===== src/rtl/half_adder_lanes_pkg.sv =====
// Shared types for the multi-lane half adder: the per-lane {sum, carry} result.
package half_adder_lanes_pkg;

    typedef struct packed {
        logic o;
        logic c;
    } lane_res_t;

    localparam lane_res_t LANE_RES_ZERO = '{o: 1'b0, c: 1'b0};

    function automatic lane_res_t half_add(input logic a, input logic b);
        lane_res_t r;
        r.o = a ^ b;
        r.c = a & b;
        return r;
    endfunction

endpackage


===== src/rtl/half_adder_lanes_bit.sv =====
// One combinational half-adder lane: o = a ^ b, c = a & b.
module half_adder_bit
    import half_adder_lanes_pkg::*;
(
    input  logic a,
    input  logic b,
    output logic o,
    output logic c
);

    lane_res_t res;

    always_comb begin
        res = half_add(a, b);
        o   = res.o;
        c   = res.c;
    end

endmodule


===== src/rtl/half_adder_lanes.sv =====
// Registered multi-lane half adder with a skid buffer, so in_ready is a flop
// and carries no combinational path back from out_ready.
module half_adder_lanes
    import half_adder_lanes_pkg::*;
#(
    parameter int WIDTH = 1
) (
    input  logic             clk,
    input  logic             rst_n,
    input  logic             in_valid,
    output logic             in_ready,
    input  logic [WIDTH-1:0] a,
    input  logic [WIDTH-1:0] b,
    output logic             out_valid,
    input  logic             out_ready,
    output logic [WIDTH-1:0] o,
    output logic [WIDTH-1:0] c
);

    logic [WIDTH-1:0] sum;
    logic [WIDTH-1:0] carry;

    lane_res_t [WIDTH-1:0] res;
    lane_res_t [WIDTH-1:0] main_q;
    lane_res_t [WIDTH-1:0] skid_q;
    logic                  main_vld;
    logic                  skid_vld;

    logic in_fire;
    logic main_open;

    generate
        for (genvar i = 0; i < WIDTH; i++) begin : g_lane
            half_adder_bit u_bit (
                .a (a[i]),
                .b (b[i]),
                .o (sum[i]),
                .c (carry[i])
            );
        end
    endgenerate

    always_comb begin
        res = '0;
        for (int i = 0; i < WIDTH; i++) begin
            res[i].o = sum[i];
            res[i].c = carry[i];
        end
    end

    assign in_ready  = ~skid_vld;
    assign in_fire   = in_valid & in_ready;
    assign main_open = ~main_vld | out_ready;

    // The skid always drains into main first so ordering is preserved; while
    // skid is full in_ready is low, so no new input competes with it.
    always_ff @(posedge clk) begin
        if (!rst_n) begin
            main_q   <= '0;
            skid_q   <= '0;
            main_vld <= 1'b0;
            skid_vld <= 1'b0;
        end else if (main_open) begin
            if (skid_vld) begin
                main_q   <= skid_q;
                main_vld <= 1'b1;
                skid_q   <= '0;
                skid_vld <= 1'b0;
            end else if (in_fire) begin
                main_q   <= res;
                main_vld <= 1'b1;
            end else begin
                main_q   <= '0;
                main_vld <= 1'b0;
            end
        end else if (in_fire) begin
            skid_q   <= res;
            skid_vld <= 1'b1;
        end
    end

    assign out_valid = main_vld;

    always_comb begin
        o = '0;
        c = '0;
        for (int i = 0; i < WIDTH; i++) begin
            o[i] = main_q[i].o;
            c[i] = main_q[i].c;
        end
    end

endmodule


===== config.mk =====
export PLATFORM = asap7
export DESIGN_NAME = half_adder_lanes
export DESIGN_NICKNAME = d
export VERILOG_FILES = /design/src/rtl/half_adder_lanes_pkg.sv /design/src/rtl/half_adder_lanes_bit.sv /design/src/rtl/half_adder_lanes.sv
export SDC_FILE = /design/constraint.sdc
export NUM_CORES = 1
export LEC_CHECK = 0
export BUFFER_PORTS_ARGS = -buffer_cell BUFx2_ASAP7_75t_R
export CAP_MARGIN = 25
export CORE_AREA = 1.5 1.5 5.6 5.8
export CORNER = BC
export CTS_BUF_LIST = BUFx8_ASAP7_75t_R
export DETAILED_ROUTE_END_ITERATION = 12
export DIE_AREA = 0 0 7.1 7.3
export PLACE_DENSITY = 0.54
export SYNTH_ARGS = -nofsm -noshare
export SYNTH_HDL_FRONTEND = slang
export SYNTH_HIERARCHICAL = 1
export SYNTH_MINIMUM_KEEP_SIZE = 0
export SYNTH_SLANG_ARGS = --single-unit

===== constraint.sdc =====
# times in ps, capacitances in fF
create_clock -name clk -period 230 [get_ports clk]
set_input_delay 46 -clock clk [delete_from_list [all_inputs] [get_ports clk]]
set_output_delay 46 -clock clk [all_outputs]
set_load 5 [all_outputs]

==> results of run 1 <==
==> final cells by class <==
type	instances	area, µm²
fillers	102	10.1
multi-input cells	22	2.35
flip-flops and latches	6	1.75
well taps	30	0.875
repair buffers	9	0.656
clock buffers	3	0.525
inverters	4	0.190
==> per-layer routing <==
layer	vias up	GRT usage
M6	0	0
M1	131	-
M4	6	0.0122
M7	-	0
M5	0	0.0254
M3	15	0.0315
M2	145	0.0359
==> kinds of logic (layout without fill, tap and decap cells) <==
group,Yosys count,in the layout
flops,6,6
xor+xnor,1,1
buf+inv,4,16
simple gates,14,14
compound gates,7,7
==> registers in the layout, summed over array words and instances (netlist names) <==
register	flops
skid_vld	1
o	1
skid_q	2
out_valid	1
c	1
==> cells in the final DEF, fill, tap and decap left out <==
cell / n
AND3x1: 3
BUFx2: 9
XOR2x1: 1
DFFHQNx1: 6
NOR2x1: 2
NAND2x1: 2
BUFx8: 3
AND2x2: 1
AND3x2: 2
INVx2: 1
INVx1: 3
NOR2x2: 1
AOI211x1: 2
OR3x1: 2
OR2x2: 1
OA21x2: 5
==> worst paths after layout <==
| kind | from | end | slack [ps] | cells past startpoint |
|---|---|---|---|---|
| worst max register to register | skid_vld | o | 108 | 3 |
| worst min register to register | c | c | 46 | 2 |
| worst max-delay path | skid_vld | in_ready | 72 | 1 |
| worst min-delay path | rst_n | skid_vld | 31 | 2 |
==> metrics by stage <==
stage	setup WS, ps	util	std cells
2_1_floorplan	94.3	-	32
3_3_place_gp	88.7	0.355	71
3_5_place_dp	88.4	0.355	71
4_1_cts	70.9	0.387	74
5_1_grt	68.6	0.387	74
6_report	71.8	0.387	74
==> where the power goes <==
part,switching [W],internal (W)
Clock,0.0000158,0.0000586
Combinational,0.00000834,0.00000802
Sequential,0.00000168,0.0000420
==> run_results.csv, run 1 <==
group,metric,value,unit
cts,post-cts-setup-buffers,0,
cts,root_buffer,"BUFx8",
logic_synthesis,synth.largest_area_cell,"DFFHQNx1",
layout,antenna_cells,0,
timing,setup_violations,0,
critical_path,worst-setup-path-type,"reg2out",
die,rows,15,
placed_design,port_buffers,9,
layout,stdcell_area,6.34,µm²
power,power,0.000135,W
cts,clockBufferDepth,2,
route,dr.first_iter.drc_count,1,
route,wirelength_m2,31,µm
die,fp.dieArea,51.8,µm²
grt,grt_pass1_vias,307,
die,initial_core_util,0.261,
timing,slew_headroom,0.860,
cts,clk_pin_slew,7,ps
logic_synthesis,synthAdderAreaFrac,0,
route,vias_per_cell,4.01,
timing,finalCriticalPeriod,158,ps
power,max-vdd-ir-drop,4290,µV
critical_path,worstPathCellList,"BUFx2",
logic_synthesis,synth_area_leaders,"DFFHQNx1 41%, OA21x2 12%, AOI211x1 8.2%",
logic_synthesis,synth_comb_area_leader,"simple AND/OR/NAND/NOR gates",
logic_synthesis,avgSynthCellArea,0.134,µm²
logic_synthesis,synth_compound_area_frac,0.201,
logic_synthesis,synth_most_common_cell,"DFFHQNx1",
flow_run,maxCapViolations,0,
cts,clk_latency,31,ps
timing,fin_crit_sh,0.688,
grt,grtUsageTotal,0.0207,
logic_synthesis,synth_xor_xnor_area_share,0.0408,
route,routed-wl-m3,26,µm
route,ant_nets,0,
grt,grt_overflow_total,0,
die,num_io_pins,10,
route,drc,0,
logic_synthesis,async_flop_share,0,
route,top_layer_used,"M5",
timing,worst_hold_slack,31.5,ps
logic_synthesis,seq_area_frac_synth,0.408,
grt,grt_pass1_wl,121,µm
layout,num-nets-final,52,
placed_design,place_area,5.82,µm²
cts,cts_hold_buf,0,
cts,cts_resized,0,
critical_path,startpoint_type,"flip-flop",
critical_path,critical_path.top_delay_family,"flip-flops",
worst_hold_path,hold_class,"in2reg",
timing,final_max_slew_viol_count,0,
timing,rsz0062_at_grt,"false",
logic_synthesis,synthDominantCellAreaShare,0.408,
timing,max_freq,6320,MHz
route,firstDrtPassIters,2,
placed_design,gp_congestion,0.458,
route,wl,71,µm
cts,cts_buffers,3,
timing,worstMarginPinSlew,44.8,ps
logic_synthesis,mappedNetlistNets,38,
logic_synthesis,synth_area,4.29,µm²
logic_synthesis,synth-simple-area-share,0.306,
logic_synthesis,yosys-top-cells-count,"6 x DFFHQNx1, 5 x OA21x2, 3 x AND3x1, 3 x INVx1",
critical_path,critPathBufInv,1,
critical_path,critical_path_required,184,ps
layout,area_growth,47.9,%
cts,cts_tree,"done",
critical_path,cp_slowest_stage_delay,51,ps
logic_synthesis,ys_ff_latch,6,
layout,drive_gt1_frac,0.523,
logic_synthesis,synthDistinctLibCells,14,
status,status,"completed",
critical_path,cp-end-kind,"primary output",
power,powerDensity,21200,mW/mm²
die,die_h,7.30,µm
logic_synthesis,synth_ff_type,"DFFHQNx1",
critical_path,crit_arrival,112,ps
timing,final_hold_viol_count,0,
logic_synthesis,netlist_instances,32,
cts,cts.sinks,6,
timing,fin_skew,0.419,ps
route,num_vias,297,
grt,grt_max_degree,11,
logic_synthesis,ys_warn_count,33,
die,die_w,7.10,µm
timing,tns,0,ps
critical_path,cp_slowest_cell,"DFFHQNx1",
route,wire_per_inst,0.959,µm
route,dr_wl_m4,7,µm
critical_path,cp_max_fo,6,
cts,cts.htree.levels,1,
placed_design,post-dp-hpwl,58,µm
power,leakagePower,3.82,nW
die,core,16.4,µm²
Note: power is estimated with default switching activity, not from simulation.
==> run 2: changes to the inputs <==
--- a/config.mk
+++ b/config.mk
@@ -12,7 +12,7 @@
 export CTS_BUF_LIST = BUFx8_ASAP7_75t_R
 export DETAILED_ROUTE_END_ITERATION = 12
 export DIE_AREA = 0 0 7.1 7.3
-export PLACE_DENSITY = 0.54
+export PLACE_DENSITY = 0.55
 export SYNTH_ARGS = -nofsm -noshare
 export SYNTH_HDL_FRONTEND = slang
 export SYNTH_HIERARCHICAL = 1
==> constraint.sdc (replaced) <==
# times in ps, capacitances in fF
create_clock -name clk -period 140 [get_ports clk]
set_input_delay 28 -clock clk [delete_from_list [all_inputs] [get_ports clk]]
set_output_delay 28 -clock clk [all_outputs]
set_load 5 [all_outputs]
==> run 2 against run 1 <==
Compared with the run above: critical path depth unchanged; register-to-register slack worse by 88 ps; routed wire length rose by 4.2%; clock power grew 64%; sequential share of layout area fell by 0.93 points; largest cell class unchanged.
==> run_results.csv, run 2 (synthesis gave the netlist of run 1 again) <==
group,metric,value,unit
power,leakagePower,4.30,nW
critical_path,worstPathCellList,"BUFx2",
critical_path,cp_max_fo,6,
critical_path,worst-setup-path-type,"reg2out",
timing,worstMarginPinSlew,33.2,ps
layout,layout_common_cells,"9 x BUFx2, 5 x OA21x2, 5 x DFFHQNx1",
cts,cts_buffers,3,
die,core,16.4,µm²
critical_path,critical_path.top_delay_family,"flip-flops",
grt,grt_pass1_vias,290,
layout,num-nets-final,55,
timing,final_hold_viol_count,0,
power,max-vdd-ir-drop,6970,µV
die,die_w,7.10,µm
critical_path,r2r_start,"skid_vld",
grt,grtUsageTotal,0.0198,
worst_hold_path,hold_start,"rst_n",
die,die_h,7.30,µm
timing,fin_skew,0.336,ps
worst_hold_path,hold_class,"in2reg",
placed_design,dp.cells,71,
cts,clockBufferDepth,2,
layout,largest_register,"skid_q",
cts,clk_pin_slew,7,ps
layout,antenna_cells,0,
layout,layout.cells.non_filler,77,
critical_path,cp_slowest_stage_delay,48,ps
cts,cts.htree.levels,1,
die,initial_core_util,0.261,
route,vias_per_cell,3.95,
timing,fin_crit_sh,0.956,
flow_run,maxCapViolations,0,
route,wire_per_inst,0.961,µm
timing,setup_violations,0,
grt,grt_max_degree,11,
die,rows,15,
critical_path,cp-end-kind,"primary output",
cts,cts.sinks,6,
placed_design,place_area,5.82,µm²
route,wl,74,µm
timing,finalCriticalPeriod,134,ps
die,fp.dieArea,51.8,µm²
timing,slew_headroom,0.896,
critical_path,crit_arrival,106,ps
timing,max_freq,7470,MHz
cts,cts_tree,"done",
placed_design,post-dp-hpwl,56.6,µm
critical_path,critPathBufInv,1,
grt,grt_overflow_total,0,
critical_path,critical_path_required,112,ps
cts,clk_latency,31,ps
route,ant_nets,0,
layout,area_growth,54.4,%
power,powerDensity,33500,mW/mm²
critical_path,startpoint_type,"flip-flop",
placed_design,gp_congestion,0.469,
placed_design,port_buffers,9,
layout,largest_reg_flops,2,
critical_path,cp_slowest_cell,"DFFHQNx2",
timing,rsz0062_at_grt,"false",
timing,tns,0,ps
layout,layout_commonest_cell,"BUFx2",
route,drc,0,
timing,final_max_slew_viol_count,0,
die,num_io_pins,10,
route,dr.first_iter.drc_count,17,
critical_path,crit_path_start,"skid_vld",
route,num_vias,304,
layout,stdcell_area,6.62,µm²
grt,grt_pass1_wl,116,µm
route,firstDrtPassIters,2,
timing,worst_hold_slack,14.7,ps
cts,root_buffer,"BUFx8",
layout,drive_gt1_frac,0.574,
status,status,"completed",
run 2: worst paths after layout:
check / to / slack [ps] / cells past startpoint
hold / removal: c / 15 / 2
hold reg to reg: o / 47 / 2
setup reg to reg: c / 21 / 4
setup / recovery: in_ready / 6 / 1
run 2: final cells by class:
type	instances	area [µm²]
fillers	99	9.78
inverters	4	0.190
well taps	30	0.875
multi-input cells	22	2.35
repair buffers	12	0.919
clock buffers	3	0.525
flip-flops and latches	6	1.76
run 2: timing repair:
action,in CTS,in global routing
cloned,0,0
setup buffers,0,3
endpoints found under the hold margin,0,0
setup endpoints to repair,1,1
resized for setup,1,0
hold buffers,0,0
run 2: per-layer routing:
metal  global-route usage  up-vias  share of wire  wire length (µm)
M3                 0.0265       14           0.36                27
M6                      0        0              0                 0
M1                      -      136              -                 -
M5                 0.0246        0          0.068                 5
M7                      0        -              0                 0
M4                 0.0130        4           0.11                 8
M2                 0.0372      150           0.45                33
run 2: metrics by stage:
step                      setup WS, ps   util  power (W)
final                             6.18  0.404   0.000222
after global routing              4.29  0.404   0.000229
after CTS                         2.03  0.388   0.000223
after detailed placement          14.6  0.355   0.000100
after global placement            14.3  0.355   0.000100
after floorplan                   4.29      -  0.0000908
run 2: where the power goes:
group          internal (W)  switching, W  leakage [nW]
Combinational     0.0000140     0.0000141          2.82
Sequential        0.0000691    0.00000261          1.02
Clock             0.0000964     0.0000257         0.457
==> run 3: changes to the inputs <==
--- a/config.mk
+++ b/config.mk
@@ -7,12 +7,14 @@
 export LEC_CHECK = 0
 export BUFFER_PORTS_ARGS = -buffer_cell BUFx2_ASAP7_75t_R
 export CAP_MARGIN = 25
+export CELL_PAD_IN_SITES_DETAIL_PLACEMENT = 1
+export CELL_PAD_IN_SITES_GLOBAL_PLACEMENT = 1
 export CORE_AREA = 1.5 1.5 5.6 5.8
 export CORNER = BC
 export CTS_BUF_LIST = BUFx8_ASAP7_75t_R
 export DETAILED_ROUTE_END_ITERATION = 12
 export DIE_AREA = 0 0 7.1 7.3
-export PLACE_DENSITY = 0.55
+export PLACE_DENSITY = 0.63
 export SYNTH_ARGS = -nofsm -noshare
 export SYNTH_HDL_FRONTEND = slang
 export SYNTH_HIERARCHICAL = 1
==> constraint.sdc (replaced) <==
# times in ps, capacitances in fF
create_clock -name clk -period 150 [get_ports clk]
set_input_delay 30 -clock clk [delete_from_list [all_inputs] [get_ports clk]]
set_output_delay 30 -clock clk [all_outputs]
set_load 5 [all_outputs]
==> run 3 against run 2 <==
Compared with the run above: clock-buffer cell count unchanged; first-iteration DRC count down 100%; clock skew up 0.094 ps; cell count down 3.9%; total power down 7.1%; critical endpoint unchanged; register-to-register slack better by 6 ps; hold slack better by 1.0 ps; utilization down 1.7 points; setup slack better by 1.0 ps; sequential share of layout area up 0.93 points; flip-flop and latch count unchanged.
==> run_results.csv, run 3 (synthesis gave the netlist of run 1 again) <==
group,metric,value,unit
die,initial_core_util,0.261,
route,num_vias,306,
critical_path,cp_max_fo,6,
grt,grt_pass1_vias,332,
timing,slew_headroom,0.856,
cts,cts_buffers,3,
grt,grt_pass1_wl,137,µm
layout,postLayoutCoreUtil,0.387,
layout,largest_reg_flops,2,
route,wl,78,µm
critical_path,crit_path_start,"skid_vld",
cts,cts.htree.levels,1,
critical_path,worst-setup-path-type,"reg2out",
cts,clk_pin_slew,7,ps
critical_path,critical_path_required,120,ps
timing,final_hold_viol_count,0,
layout,largest_register,"skid_q",
timing,worstMarginPinSlew,45.9,ps
timing,max_freq,7000,MHz
cts,cts_resized,0,
cts,cts.sinks,6,
worst_hold_path,hold_class,"in2reg",
route,wire_per_inst,1.05,µm
route,ant_nets,0,
cts,clockBufferDepth,2,
die,core,16.4,µm²
power,power,0.000206,W
layout,antenna_cells,0,
grt,grtUsageTotal,0.0225,
timing,final_max_slew_viol_count,0,
critical_path,critical_path.top_delay_family,"flip-flops",
critical_path,cp_slowest_stage_delay,52,ps
critical_path,crit_arrival,113,ps
grt,busiest_layer,"M2",
die,rows,15,
layout,num-nets-final,52,
placed_design,port_buffers,9,
timing,finalCriticalPeriod,143,ps
cts,post-cts-setup-buffers,0,
worst_hold_path,hold_start,"rst_n",
critical_path,worstPathCellList,"BUFx2",
critical_path,cp-end-kind,"primary output",
grt,use_m3,0.0366,
power,powerDensity,32500,mW/mm²
grt,grtUsagem4,0.0154,
placed_design,gp_congestion,0.458,
power,max-vdd-ir-drop,6590,µV
layout,layout_commonest_cell,"BUFx2",
critical_path,cp_slowest_cell,"DFFHQNx1",
cts,cts_hold_buf,0,
cts,cts_tree,"done",
die,die_w,7.10,µm
timing,fin_skew,0.430,ps
layout,layout_common_cells,"9 x BUFx2, 6 x DFFHQNx1, 5 x OA21x2",
die,die_h,7.30,µm
placed_design,post-dp-hpwl,67.8,µm
timing,fin_crit_sh,0.952,
timing,setup_violations,0,
layout,drive_gt1_frac,0.523,
cts,clk_latency,31,ps
timing,rsz0062_at_grt,"false",
grt,m2_usage,0.0386,
critical_path,critPathBufInv,1,
route,dr.first_iter.drc_count,0,
flow_run,maxCapViolations,0,
cts,root_buffer,"BUFx8",
grt,grt_max_degree,11,
critical_path,r2r_start,"skid_vld",
status,status,"completed",
critical_path,startpoint_type,"flip-flop",
die,num_io_pins,10,
layout,area_growth,47.9,%
die,fp.dieArea,51.8,µm²
power,leakagePower,3.82,nW
grt,grt_overflow_total,0,
route,vias_per_cell,4.14,
timing,tns,0,ps
route,firstDrtPassIters,1,
route,drc,0,
## run 3: cell types whose count changed in the layout (fill, tap and decap cells not counted)
cell / before / now
BUFx3: 3 / 0
DFFHQNx1: 5 / 6
DFFHQNx2: 1 / 0
## run 3: stage by stage
step / hold slack [ps] / instances / setup WS (ps) / instance area [µm²]
after global routing: 16.3 / 74 / 5.10 / 6.34
after detailed placement: 46.5 / 71 / 23.9 / 5.82
after CTS: 15.9 / 74 / 7.12 / 6.34
after floorplan: 29.5 / 32 / 14.3 / 4.29
final: 15.7 / 74 / 7.21 / 6.34
after global placement: 46.3 / 71 / 25.1 / 5.82
## run 3: worst paths after layout
kind                                  to  slack (ps)  cells past startpoint
worst max-delay path            in_ready           7                      1
worst min register to register         c          47                      2
worst max register to register         c          27                      3
worst min-delay path            skid_vld          16                      2
## run 3: worst register-to-register path, delay by kind of cell (launching register included)
kind / cells / stage delay (ps)
AND/OR/NAND/NOR: 3 / 61
flip-flops: 1 / 53
## run 3: area by class of cell
cell class | count | area (µm²)
multi-input cells | 22 | 2.35
fillers | 108 | 10.1
clock buffers | 3 | 0.525
well taps | 30 | 0.875
flip-flops and latches | 6 | 1.75
repair buffers | 9 | 0.656
inverters | 4 | 0.190
## run 3: routing by layer
layer | wire, µm | up-vias
M5 | 6 | 0
M3 | 30 | 13
M4 | 9 | 6
M6 | 0 | 0
M1 | - | 130
M7 | 0 | -
M2 | 32 | 157
## run 3: where the power goes
| group | total [W] | internal (W) | switching, W |
|---|---|---|---|
| combinational | 0.0000252 | 0.0000123 | 0.0000129 |
| sequential | 0.0000670 | 0.0000644 | 0.00000257 |
| clock | 0.000114 | 0.0000899 | 0.0000241 |
| total | 0.000206 | 0.000167 | 0.0000396 |
